==> src/rtl/pipe_alu_hs.sv <==
// pipe_alu_hs: two-stage pipelined ALU with valid/ready handshakes on both
// sides and an internal accumulator that can stand in for operand B.
//
// Ports
//   clk          clock, all state on rising edge
//   reset_n      asynchronous active-low reset
//   in_valid_i   operand beat valid
//   in_ready_o   block can accept an operand beat
//   a_i, b_i     operands (b_i ignored when acc_sel_i=1)
//   op_i         0 ADD, 1 SUB, 2 SLL, 3 LSR, 4 AND, 5 OR, 6 XOR, 7 EQL
//   acc_sel_i    use accumulator as operand B
//   acc_clr_i    synchronous accumulator clear
//   out_valid_o  result beat valid
//   out_ready_i  consumer accepts result beat
//   alu_o        result
//   zero_o       result == 0
//   neg_o        result MSB
//   carry_o      ADD carry-out / SUB borrow, 0 for other ops
//   ovf_o        signed overflow for ADD/SUB, 0 for other ops
module pipe_alu_hs #(
    parameter int WIDTH = 8
) (
    input  logic             clk,
    input  logic             reset_n,
    input  logic             in_valid_i,
    output logic             in_ready_o,
    input  logic [WIDTH-1:0] a_i,
    input  logic [WIDTH-1:0] b_i,
    input  logic [2:0]       op_i,
    input  logic             acc_sel_i,
    input  logic             acc_clr_i,
    output logic             out_valid_o,
    input  logic             out_ready_i,
    output logic [WIDTH-1:0] alu_o,
    output logic             zero_o,
    output logic             neg_o,
    output logic             carry_o,
    output logic             ovf_o
);

    localparam int SHW = $clog2(WIDTH);

    typedef enum logic [2:0] {
        OP_ADD = 3'd0,
        OP_SUB = 3'd1,
        OP_SLL = 3'd2,
        OP_LSR = 3'd3,
        OP_AND = 3'd4,
        OP_OR  = 3'd5,
        OP_XOR = 3'd6,
        OP_EQL = 3'd7
    } op_e;

    // Stage 1 registers
    logic             s1_valid_q;
    logic [WIDTH-1:0] s1_a_q;
    logic [WIDTH-1:0] s1_b_q;
    op_e              s1_op_q;
    logic             s1_acc_sel_q;

    // Stage 2 registers
    logic             s2_valid_q;
    logic [WIDTH-1:0] s2_res_q;
    logic             s2_zero_q;
    logic             s2_neg_q;
    logic             s2_carry_q;
    logic             s2_ovf_q;

    logic [WIDTH-1:0] acc_q;

    // Handshake
    logic s2_free;
    logic s1_move;
    logic in_fire;

    assign s2_free    = !s2_valid_q || out_ready_i;
    assign s1_move    = s1_valid_q && s2_free;
    assign in_ready_o = !s1_valid_q || s1_move;
    assign in_fire    = in_valid_i && in_ready_o;

    // Stage 2 combinational compute
    logic [WIDTH-1:0] op_b;
    logic [WIDTH:0]   sum_w;
    logic [WIDTH:0]   diff_w;
    logic [SHW-1:0]   shamt;
    logic [WIDTH-1:0] res_d;
    logic             carry_d;
    logic             ovf_d;

    // The accumulator always holds the previous beat's result, so reading it
    // here (at compute time) gives back-to-back accumulation with no hazard.
    assign op_b   = s1_acc_sel_q ? acc_q : s1_b_q;
    assign sum_w  = {1'b0, s1_a_q} + {1'b0, op_b};
    assign diff_w = {1'b0, s1_a_q} - {1'b0, op_b};
    assign shamt  = op_b[SHW-1:0];

    always_comb begin
        res_d   = '0;
        carry_d = 1'b0;
        ovf_d   = 1'b0;
        case (s1_op_q)
            OP_ADD: begin
                res_d   = sum_w[WIDTH-1:0];
                carry_d = sum_w[WIDTH];
                ovf_d   = (s1_a_q[WIDTH-1] == op_b[WIDTH-1]) &&
                          (res_d[WIDTH-1] != s1_a_q[WIDTH-1]);
            end
            OP_SUB: begin
                res_d   = diff_w[WIDTH-1:0];
                carry_d = diff_w[WIDTH];
                ovf_d   = (s1_a_q[WIDTH-1] != op_b[WIDTH-1]) &&
                          (res_d[WIDTH-1] != s1_a_q[WIDTH-1]);
            end
            OP_SLL: res_d = s1_a_q << shamt;
            OP_LSR: res_d = s1_a_q >> shamt;
            OP_AND: res_d = s1_a_q & op_b;
            OP_OR:  res_d = s1_a_q | op_b;
            OP_XOR: res_d = s1_a_q ^ op_b;
            OP_EQL: res_d[0] = (s1_a_q == op_b);
        endcase
    end

    always_ff @(posedge clk or negedge reset_n) begin
        if (!reset_n) begin
            s1_valid_q   <= 1'b0;
            s1_a_q       <= '0;
            s1_b_q       <= '0;
            s1_op_q      <= OP_ADD;
            s1_acc_sel_q <= 1'b0;
        end else if (in_fire) begin
            s1_valid_q   <= 1'b1;
            s1_a_q       <= a_i;
            s1_b_q       <= b_i;
            s1_op_q      <= op_e'(op_i);
            s1_acc_sel_q <= acc_sel_i;
        end else if (s1_move) begin
            s1_valid_q   <= 1'b0;
        end
    end

    // Flags are registered rather than decoded from alu_o so that reset can
    // hold every flag at 0 even though the reset result is 0.
    always_ff @(posedge clk or negedge reset_n) begin
        if (!reset_n) begin
            s2_valid_q <= 1'b0;
            s2_res_q   <= '0;
            s2_zero_q  <= 1'b0;
            s2_neg_q   <= 1'b0;
            s2_carry_q <= 1'b0;
            s2_ovf_q   <= 1'b0;
        end else if (s1_move) begin
            s2_valid_q <= 1'b1;
            s2_res_q   <= res_d;
            s2_zero_q  <= (res_d == '0);
            s2_neg_q   <= res_d[WIDTH-1];
            s2_carry_q <= carry_d;
            s2_ovf_q   <= ovf_d;
        end else if (out_ready_i) begin
            s2_valid_q <= 1'b0;
        end
    end

    // A result produced on the same edge as a clear takes priority.
    always_ff @(posedge clk or negedge reset_n) begin
        if (!reset_n) begin
            acc_q <= '0;
        end else if (s1_move) begin
            acc_q <= res_d;
        end else if (acc_clr_i) begin
            acc_q <= '0;
        end
    end

    assign out_valid_o = s2_valid_q;
    assign alu_o       = s2_res_q;
    assign zero_o      = s2_zero_q;
    assign neg_o       = s2_neg_q;
    assign carry_o     = s2_carry_q;
    assign ovf_o       = s2_ovf_q;

endmodule

==> config.mk <==
export PLATFORM = ihp-sg13g2
export DESIGN_NAME = pipe_alu_hs
export DESIGN_NICKNAME = d
export VERILOG_FILES = /design/src/rtl/pipe_alu_hs.sv
export SDC_FILE = /design/constraint.sdc
export NUM_CORES = 1
export LEC_CHECK = 0
export BUFFER_PORTS_ARGS = -buffer_cell sg13g2_buf_2
export CAP_MARGIN = 10
export CORE_UTILIZATION = 35
export DETAILED_ROUTE_END_ITERATION = 10
export SYNTH_ARGS = -nofsm -noshare
export SYNTH_HDL_FRONTEND = slang
export SYNTH_SLANG_ARGS = --single-unit
==> constraint.sdc <==
create_clock -name clk -period 2.2 [get_ports clk]
set_input_delay 0.33 -clock clk [delete_from_list [all_inputs] [get_ports clk]]
set_output_delay 0.33 -clock clk [all_outputs]
set_load 0.01 [all_outputs]
== Word-level counts from Yosys, hierarchy flattened ==
Index checks and enable logic that the tools add are counted.
Word-level totals
  flip-flop bits (word level): 42
  input port bits: 25
  output and inout port bits: 14
Cells by class
  add/subtract/negate cells: 2
  bitwise logic cells: 3
  shifts and indexed selects: 2
  reduce and logical (&&, ||, !) cells: 13
  multiplexer cells: 11
  equal/unequal tests: 12
Operators with widths (count)
  $pmux 7 s7: 1
  $mux 8: 3
  $eq 3x3->1 const B: 4
  $add 8x8->9: 1
  $sub 8x8->9: 1
  $and 8x8->8: 1
  $eq 8x8->1: 1
  $logic_not 8->1: 1
  $or 8x8->8: 1
  $pmux 1 s8: 1
  $shl 8x3->8: 1
  $shr 8x3->8: 1
  $xor 8x8->8: 1
  $eq 3x2->1 const B: 2
  $reduce_bool 2->1: 3
  $logic_and 1x1->1: 4
  $mux 1: 4
  $pmux 1 s2: 2
  $eq 3x1->1 const B: 1
  $logic_not 3->1: 1
  $ne 1x1->1: 3
  $logic_not 1->1: 2
  $logic_or 1x1->1: 2
  $eq 1x1->1: 1

== Depth between registers and ports, before layout ==
Gate-level depths: netlist of run 1.
  depth in word-level cells: 6
  gate-level depth with buffers: 14

== Worst setup path before layout of run 1 ==
Ideal clock, no wire load.
  path type: register to register
  start point: register s1_acc_sel_q
  end point: register s2_zero_q (netlist: zero_o)
  data arrival time: 1723 ps
  setup slack: 350 ps
  data required time: 2073 ps
  clock period less this slack: 1850 ps
  library setup time: 127 ps
  cell stages (with the launch flop): 13
  cells stage by stage: dfrbpq_1 -> and2_1 -> buf_2 -> a221oi_1 -> or4_1 -> a221oi_1 -> buf_2 -> o21ai_1 -> or2_1 -> a221oi_1 -> nand4_1 -> or4_1 -> o21ai_1
On the way
  longest elaborated chain between the ends: 4
  elaborated cells between the ends (all ways): 12
RTL lines
  start, declared: line 59  | logic s1_acc_sel_q;
  start signal, assigned: line 135  | s1_acc_sel_q <= acc_sel_i;
  $mux 8 *: line 92  | assign op_b = s1_acc_sel_q ? acc_q : s1_b_q;
  $sub 8x8->9, or another cell as far along: line 94  | assign diff_w = {1'b0, s1_a_q} - {1'b0, op_b};
  $pmux 1 s8 / $pmux 7 s7 (equally long branches): line 101  | case (s1_op_q)
  $logic_not 8->1 *: line 154  | s2_zero_q <= (res_d == '0);
  end signal, assigned: line 154
  end, declared: line 64  | logic s2_zero_q;
Mark *: on every way between the ends. The rest lies on a longest branch, timed or not.
A chain may end at the register's enable or synchronous reset.

== Worst setup path after layout of run 1 ==
Ends and elaborated chain as after synthesis.

==> metrics, run 1 <==
die area=0.0292 mm2; Worst path slowest cell=a221oi_1; n_taps=0; Period Utilization, post-route=0.944; CP Data Required Time=~2300 ps; max_slew headroom=0.781; part of the power in registers=0.431; gpl congestion=between 0.5 and 0.6; first-pass GRT wire length=23800 um; Die Wd=between 150 and 200 um; pre-CTS WS=-21.6 ps; critical path peak fanout=8; clock net sink count=41; post-DR vias/cell=approximately 6.9; Hold Vio Cnt, Final=0; Clk pwr share=0.113; placed inst area=between 0.006 and 0.007 mm2; buffers and inverters on the worst path=4; CP Class=reg -> reg; Mapped Area=approximately 0.0065 mm2; Syn Inst Count=around 480; Max Clk Rate=between 0.4 and 0.5 GHz; fin crit period=between 2000 and 2500 ps; Initial Util=0.361; TritonCTS clock tree=built; number of buffers created by CTS=9; final setup violation count=0; VDD IR-drop max=between 0.006 and 0.007 V; initial antenna violation count=0; num rows=35; pins over their fanout limit=0; Worst Path Arrival=2180 ps; CTS Hold Buffers Added=0; Iter 0 DRT Violations=about 260; Max H-tree Level=3; LEAKAGE=702 nW; synthesis warning total=1; worst-skew pair later-pin latency=approximately 230 ps; max incr delay on CP=between 300 and 400 ps; CP delay by family, top=compound AO/OA/AOI/OAI gates; DR top layer=Metal5; Detail Route Antenna Nets=0; via count=roughly 3800; switching fraction of total power=0.352; final WL=approximately 15000 um; max-slew violations=0; Worst-Margin Slew=550 ps; Syn Area/Cell=13.4 um2; CORE AREA=roughly 0.018 mm2; Design Area, Final=between 0.007 and 0.008 mm2; root buffer cell=buf_4; Antenna diodes=0; Reg clk slew, reported paths=~50 ps; DR WL Metal4=1030 um; most common cell after layout, fill and taps aside=buf_1; Metal3 Routed Length=between 6000 and 7000 um; I/O Buffers=38; HPWL after DPL=between 10000 and 15000 um; synth unique cells=34; critical-path cell list=buf_4 > buf_2 > buf_1 > nor2b_1 > a21o_1 > buf_1 > a221oi_1 > nor2_2 > a221oi_1 > o21ai_1 > or4_1 > o21ai_1; layout cell share with drive strength beyond 1=0.125; Area Overhead vs Synth=10.1%; Final WS setup=123 ps; Fin Hold WS=roughly 260 ps; clock buffer depth=2; WL per Instance=roughly 27 um; setup_tns=0 ps; final net count=578; dpl cells=around 530; #FFs+latches synth=41; outcome=finished clean; largest net degree at the start of global routing=9; Pint=approximately 0.0020 W; gr ovfl total=0; Cell Count, Final, Fillers Out=about 560; Cell Pwr Density=between 400 and 500 mW/mm2; Max-Cap Viols=0; Hold Path Class=in -> reg; # DRC=0; critical path launch point type=register; GR Util All Layers=0.0705; Routed Metal2 length=a little over 7000 um; Clock Skews=5.24 ps; I/O pin count=39; post-synthesis sequential area ratio=0.311; Setup crit end kind=register; commonest non-fill, non-tap cells in the layout=buf_1, o21ai_1, nand2_1; vias in the first global route=~3700; syn nets=approximately 510; Pre-Repair DR Iteration Count=5; Logic pwr share=0.456; P_sw=0.00108 W; die span in y=roughly 170 um
-- path summary, 6_finish.rpt --
check | start | end | slack (ps) | cells past startpoint
min in group asynchronous | reset_n | s1_valid_q | 340 | 1
max in group asynchronous | reset_n | alu_o[0] | 1310 | 3
max reg2reg | s1_acc_sel_q | zero_o | 120 | 12
min | in_valid_i | s1_valid_q | 260 | 2
min reg2reg | alu_o[3] | alu_o[3] | 290 | 2
max | s1_acc_sel_q | zero_o | 120 | 12
-- flip-flops by register name, summed over array words and instances, names as in the netlist --
signal and count:
alu_o 8, zero_o 1, s1_valid_q 1, carry_o 1, s1_op_q 3, s1_acc_sel_q 1, s1_b_q 8, acc_q 8
out_valid_o 1, ovf_o 1, s1_a_q 8
-- routing by layer --
layer | vias up | global-route usage
Metal1 | 1878 | -
Metal2 | 1753 | 0.179
Metal3 | 196 | 0.109
Metal4 | 6 | 0.00219
Metal5 | - | 0
-- timing repair --
action	CTS	global route
resized for setup	0	13
cloned	0	0
pin swaps	1	5
setup endpoints to repair	1	10
setup buffers	1	8
-- cells by family (layout without fill, tap and decap cells) --
family | count (synthesis) | after routing | share of synthesized area
flip-flops | 41 | 41 | 0.311
AND/OR/NAND/NOR | 200 | 200 | 0.275
AO/OA/AOI/OAI | 126 | 126 | 0.199
XOR/XNOR | 8 | 8 | 0.0180
buffers and inverters | 71 | 148 | 0.0865
multiplexers | 35 | 35 | 0.111
-- synthesized netlist by cell type (all sizes together) --
cell	number	area, um2
nand2b	22	200
a21oi	37	336
mux2	31	562
a21o	9	114
mux4	4	152
nor3	11	99.8
nor2b	10	98.0
a22oi	13	141
or3	2	25.4
nand3b	3	38.1
buf	49	439
and3	2	25.4
xor2	2	29.0
o21ai	51	463
nand4	11	120
and2	18	163
nand2	46	334
and4	2	29.0
nand3	18	163
dfrbpq	41	2010
or2	8	72.6
nor2	38	283
a221oi	16	232
inv	22	120
nor4	5	65.3
xnor2	6	87.1
or4	4	58.1
-- metrics by stage --
step           power [W]  utilization
3_5_place_dp     0.00265        0.382
2_1_floorplan    0.00229            -
5_1_grt          0.00324        0.397
4_1_cts          0.00301        0.391
6_report         0.00306        0.397
3_3_place_gp     0.00263        0.382
-- final cells by class --
| class | instances | area, um2 |
|---|---|---|
| fill | 1167 | 10800 |
| multi-input combinational | 369 | 3910 |
| sequential | 41 | 2010 |
| timing repair buffer | 110 | 904 |
| clock buffer | 9 | 131 |
| inverter | 22 | 120 |
| clock inverter | 7 | 38.1 |
-- power groups by stage --
| stage | sequential [W] | clock (W) | combinational, W |
|---|---|---|---|
| global placement | 0.00132 | 0 | 0.00130 |
| floorplan | 0.00131 | 0 | 0.000978 |
| detailed placement | 0.00133 | 0 | 0.00132 |
| CTS | 0.00132 | 0.000354 | 0.00133 |
| finish | 0.00132 | 0.000347 | 0.00139 |
| global route | 0.00134 | 0.000384 | 0.00152 |
Power figures use the tool's default switching activity.
==> inputs of run 2 (changes only) <==
- CTS_BUF_LIST: unset -> sg13g2_buf_16
==> metrics, run 2 (synthesis results as in run 1) <==
initial antenna violation count=0 (unchanged); number of buffers created by CTS=9 (unchanged); WL per Instance=26.8 um (-0.42%); GR Util All Layers=0.0706 (+0.000137); Antenna diodes=0 (unchanged); Hold Vio Cnt, Final=0 (unchanged); DR WL Metal4=1100 um (+7.4%); final setup violation count=0 (unchanged); post-DR vias/cell=6.86 (-0.12%); die span in y=171 um (unchanged); via count=3849 (+0.42%); setup_tns=0 ps (unchanged); critical path peak fanout=8 (unchanged); Die Wd=171 um (unchanged); commonest non-fill, non-tap cells in the layout=buf_1, o21ai_1, nand2_1; max-slew violations=0 (unchanged); fin crit period=2080 ps (+1.29 ps); Metal3 Track Usage GR=0.109 (-0.000121); VDD IR-drop max=0.00624 V (-2.8%); Hold Path Class=reg -> reg; Metal3 Routed Length=6610 um (-0.78%); Detail Route Antenna Nets=0 (unchanged); Most Crowded Layer GR=Metal2; max_slew headroom=0.781 (about the same); clock buffer depth=2 (unchanged); gpl congestion=0.501 (unchanged); CP Data Required Time=2230 ps (-70 ps); Setup crit end kind=register; CTS Hold Buffers Added=0 (unchanged); root buffer cell=buf_16; Cell Pwr Density=483 mW/mm2 (+12%); Worst path slowest cell=a221oi_1; Final WS setup=122 ps (-1.29 ps); num rows=35 (unchanged); Worst-Margin Slew=549 ps (-0.627 ps); die area=0.0292 mm2 (unchanged); final net count=581 (+0.52%); grt Metal2 use=0.182 (+0.00281); Max H-tree Level=3 (unchanged); critical path launch point type=register; layout cell share with drive strength beyond 1=0.125 (-0.000671); # DRC=0 (unchanged); HPWL after DPL=12100 um (unchanged); Initial Util=0.361 (unchanged); vias in the first global route=3704 (-0.11%); final WL=15000 um (+0.11%); TritonCTS clock tree=built; first-pass GRT wire length=23800 um (+0.15%); Period Utilization, post-route=0.945 (about the same); critical-path cell list=buf_4 > buf_2 > mux2_1 > inv_1 > nand2_1 > a221oi_1 > nor2_2 > a221oi_1 > o21ai_1 > or4_1 > o21ai_1; Pre-Repair DR Iteration Count=4 (-1); CP Class=reg -> reg; grt Metal4 use=0.000156 (-0.00203); Clock Skews=3.83 ps (-1.42 ps); clock net sink count=41 (unchanged); max incr delay on CP=340 ps (about the same); Fillers=1143 (-2.1%); Max Clk Rate=0.481 GHz (about the same); outcome=finished clean; pre-CTS WS=-21.6 ps (unchanged); gr ovfl total=0 (unchanged); I/O Buffers=38 (unchanged); Iter 0 DRT Violations=272 (+6.3%); CORE AREA=0.0179 mm2 (unchanged); Max-Cap Viols=0 (unchanged); Routed Metal2 length=7230 um (-0.36%); LEAKAGE=693 nW (-1.3%); worst-skew pair later-pin latency=160 ps (-70 ps); Worst Path Arrival=2110 ps (-70 ps); Reg clk slew, reported paths=20 ps (-30 ps); Area Overhead vs Synth=14.8%; most common cell after layout, fill and taps aside=buf_1; n_taps=0 (unchanged); I/O pin count=39 (unchanged); pins over their fanout limit=0 (unchanged); Tot Pwr=0.00358 W (+17%); largest net degree at the start of global routing=9 (unchanged)
## run 2: layer usage
metal | vias up | share of wire
Metal3 | 206 | 0.44
Metal5 | - | 0.0050
Metal2 | 1750 | 0.48
Metal4 | 6 | 0.073
Metal1 | 1887 | -
## run 2: final timing paths
kind / start / slack (ps) / end / cells past startpoint
setup / recovery: s1_acc_sel_q / 120 / zero_o / 11
hold / removal: zero_o / 290 / zero_o / 2
setup reg to reg: s1_acc_sel_q / 120 / zero_o / 11
hold reg to reg: zero_o / 290 / zero_o / 2
max in group asynchronous: reset_n / 1250 / s1_a_q[0] / 3
min in group asynchronous: reset_n / 420 / s1_valid_q / 1
## run 2: where the power goes
group	total, W	internal (W)	switching [W]
Clock	0.000854	0.000603	0.000251
Sequential	0.00132	0.00124	0.0000837
Combinational	0.00140	0.000590	0.000809
## run 2: area by class of cell
class / instances / area, um2 / share of cell area
clock buffers: 9 / 408 / 0.0551
clock inverters: 7 / 38.1 / 0.00514
inverters: 22 / 120 / 0.0162
multi-input cells: 369 / 3910 / 0.528
flip-flops and latches: 41 / 2010 / 0.271
repair buffers: 113 / 925 / 0.125
## run 2: metrics by stage
step	hold WS (ps)	instance area, um2	std cells	util
final	290	7410	561	0.414
after global routing	310	7410	561	0.414
after CTS	291	7290	550	0.407
after detailed placement	281	6830	533	0.382
after global placement	280	6830	533	0.382
after floorplan	275	6460	481	-
## run 2: what timing repair did
action | 4_1_cts | 5_1_grt
setup buffers | 1 | 11
resized for setup | 0 | 13
setup endpoints to repair | 1 | 10
pin swaps | 1 | 7
## run 2: worst max-delay path: cells and delay by family (launching register included)
family                 cells  cell delay, ps
buffers and inverters      3             290
and+or+nand+nor            3             460
muxes                      1             250
DFF                        1             210
AOI/OAI and AO/OA          4             730
==> inputs of run 3 (changes only) <==
- clock period: 2.2 -> 2.3 ns (I/O delays scaled with it)
==> metrics, run 3 (synthesis results as in run 1) <==
outcome=finished clean; final net count=560 (-3.6%); LEAKAGE=706 nW (+1.8%); GR Util All Layers=0.0719 (+0.00134); max_slew headroom=0.794 (+0.0127); most common cell after layout, fill and taps aside=o21ai_1; CORE AREA=0.0179 mm2 (unchanged); clock net sink count=41 (unchanged); initial antenna violation count=0 (unchanged); worst r2r path cells=10 (-1); Detail Route Antenna Nets=0 (unchanged); Fillers=1131 (-1.0%); root buffer cell=buf_16; Clk pwr share=0.244 (+0.005); largest net degree at the start of global routing=9 (unchanged); WL per Instance=27.9 um (+4.4%); P_sw=0.00108 W (-5.3%); Max Clk Rate=0.469 GHz (-2.6%); layout cell share with drive strength beyond 1=0.107 (-0.0174); Clock Skews=4.84 ps (+1.02 ps); switching fraction of total power=0.322 (+0.00213); pins over their fanout limit=0 (unchanged); n_taps=0 (unchanged); Hold Vio Cnt, Final=0 (unchanged); CP Class=reg -> reg; Antenna diodes=0 (unchanged); critical path launch point type=register; Max-Cap Viols=0 (unchanged); fin crit period=2130 ps (+54.6 ps); via count=3791 (-1.5%); vias in the first global route=3631 (-2.0%); hold_sp=zero_o; Logic pwr share=0.377 (-0.014); Area Overhead vs Synth=11.7%; Cell Pwr Density=467 mW/mm2 (-3.3%); number of buffers created by CTS=9 (unchanged); RSZ-0062 raised after global routing=no; Iter 0 DRT Violations=339 (+25%); max incr delay on CP=340 ps (about the same); die area=0.0292 mm2 (unchanged); Initial Util=0.361 (unchanged); Worst R2R Start=acc_q[1]; Reg clk slew, reported paths=20 ps (about the same); worst-skew pair later-pin latency=160 ps (about the same); Max H-tree Level=3 (unchanged); Worst Path Arrival=2170 ps (+60 ps); CP Data Required Time=2340 ps (+110 ps); num rows=35 (unchanged); gpl congestion=0.540 (+7.7%); Crit path top cell by count=a221oi_1; commonest non-fill, non-tap cells in the layout=o21ai_1, buf_1, nand2_1; post-DR vias/cell=7.02 (+2.3%); clock buffer depth=2 (unchanged); die span in y=171 um (unchanged); part of the power in registers=0.379 (+0.009); Die Wd=171 um (unchanged); R2R Path End=zero_o; I/O Buffers=38 (unchanged); setup_tns=0 ps (unchanged); R2R setup slack=170 ps (+50 ps); Setup crit end kind=register; VDD IR-drop max=0.00809 V (+30%); CTS Hold Buffers Added=0 (unchanged); I/O pin count=39 (unchanged); placed inst area=0.00675 mm2 (-1.2%); Pre-Repair DR Iteration Count=4 (unchanged); Pint=0.00228 W (-6.2%); critical path peak fanout=5 (-3); gr ovfl total=0 (unchanged); # DRC=0 (unchanged); hold path endpoint=zero_o; critical-path cell list=and2_1 > a221oi_1 > or4_1 > a221oi_1 > o21ai_1 > or2_1 > a221oi_1 > nand4_1 > or4_1 > o21ai_1; final WL=15100 um (+0.45%); Worst-Margin Slew=517 ps (-32.0 ps); TritonCTS clock tree=built; first-pass GRT wire length=23900 um (+0.42%); final setup violation count=0 (unchanged); Design Area, Final=0.00721 mm2 (-2.7%); max-slew violations=0 (unchanged); HPWL after DPL=12000 um (-0.16%); Period Utilization, post-route=0.927 (-0.0173); Worst Hold Depth=2 (unchanged); Hold Path Class=reg -> reg; Worst path slowest cell=a221oi_1
run 3: area by class of cell:
cell class,instances,area (um2),share of cell area
clock buffers,9,408,0.0566
clock inverters,7,38.1,0.00528
inverters,22,120,0.0166
multi-input cells,369,3900,0.540
flip-flops and latches,41,2010,0.278
repair buffers,92,744,0.103
run 3: worst max-delay path, delay by kind of cell, from the launching register on:
family          cells  cell delay [ps]
compound gates      5              840
flops               1              210
simple gates        5              970
run 3: worst max path at each step:
| stage | endpoint | slack, ps | from | depth (start not counted) |
|---|---|---|---|---|
| 2_1_floorplan | zero_o | 450 | s1_acc_sel_q | 12 |
| 3_3_place_gp | zero_o | 220 | s1_acc_sel_q | 11 |
| 3_5_place_dp | zero_o | 150 | s1_acc_sel_q | 11 |
| 4_1_cts | zero_o | 130 | s1_acc_sel_q | 11 |
| 5_1_grt | zero_o | 1 | s1_acc_sel_q | 11 |
| 6_report | zero_o | 170 | acc_q[1] | 10 |
run 3: metrics by stage:
step | std cells | total power (W) | worst slack [ps] | hold WS (ps) | utilization
2_1_floorplan | 481 | 0.00219 | 450 | 275 | -
3_3_place_gp | 522 | 0.00250 | 218 | 280 | 0.377
3_5_place_dp | 522 | 0.00252 | 150 | 283 | 0.377
4_1_cts | 538 | 0.00336 | 131 | 290 | 0.402
5_1_grt | 540 | 0.00355 | 0.975 | 304 | 0.403
6_report | 540 | 0.00337 | 167 | 284 | 0.403
run 3: timing repair:
action                     CTS  global route
setup endpoints to repair    0             4
resized for setup            0             2
setup buffers                0             2
run 3: power groups by stage:
stage	logic, W	registers, W	clock network, W
after floorplan	0.000936	0.00125	0
after global placement	0.00122	0.00127	0
after detailed placement	0.00124	0.00128	0
after CTS	0.00125	0.00128	0.000833
after global routing	0.00140	0.00129	0.000859
final	0.00127	0.00127	0.000823
run 3: metal layers:
layer   vias up  wire [um]  part of all wire  track usage
Metal2     1795       7650              0.51        0.185
Metal5        -         39            0.0026     0.000616
Metal1     1839          -                 -            -
Metal3      153       6500              0.43        0.107
Metal4        4        906             0.060      0.00375
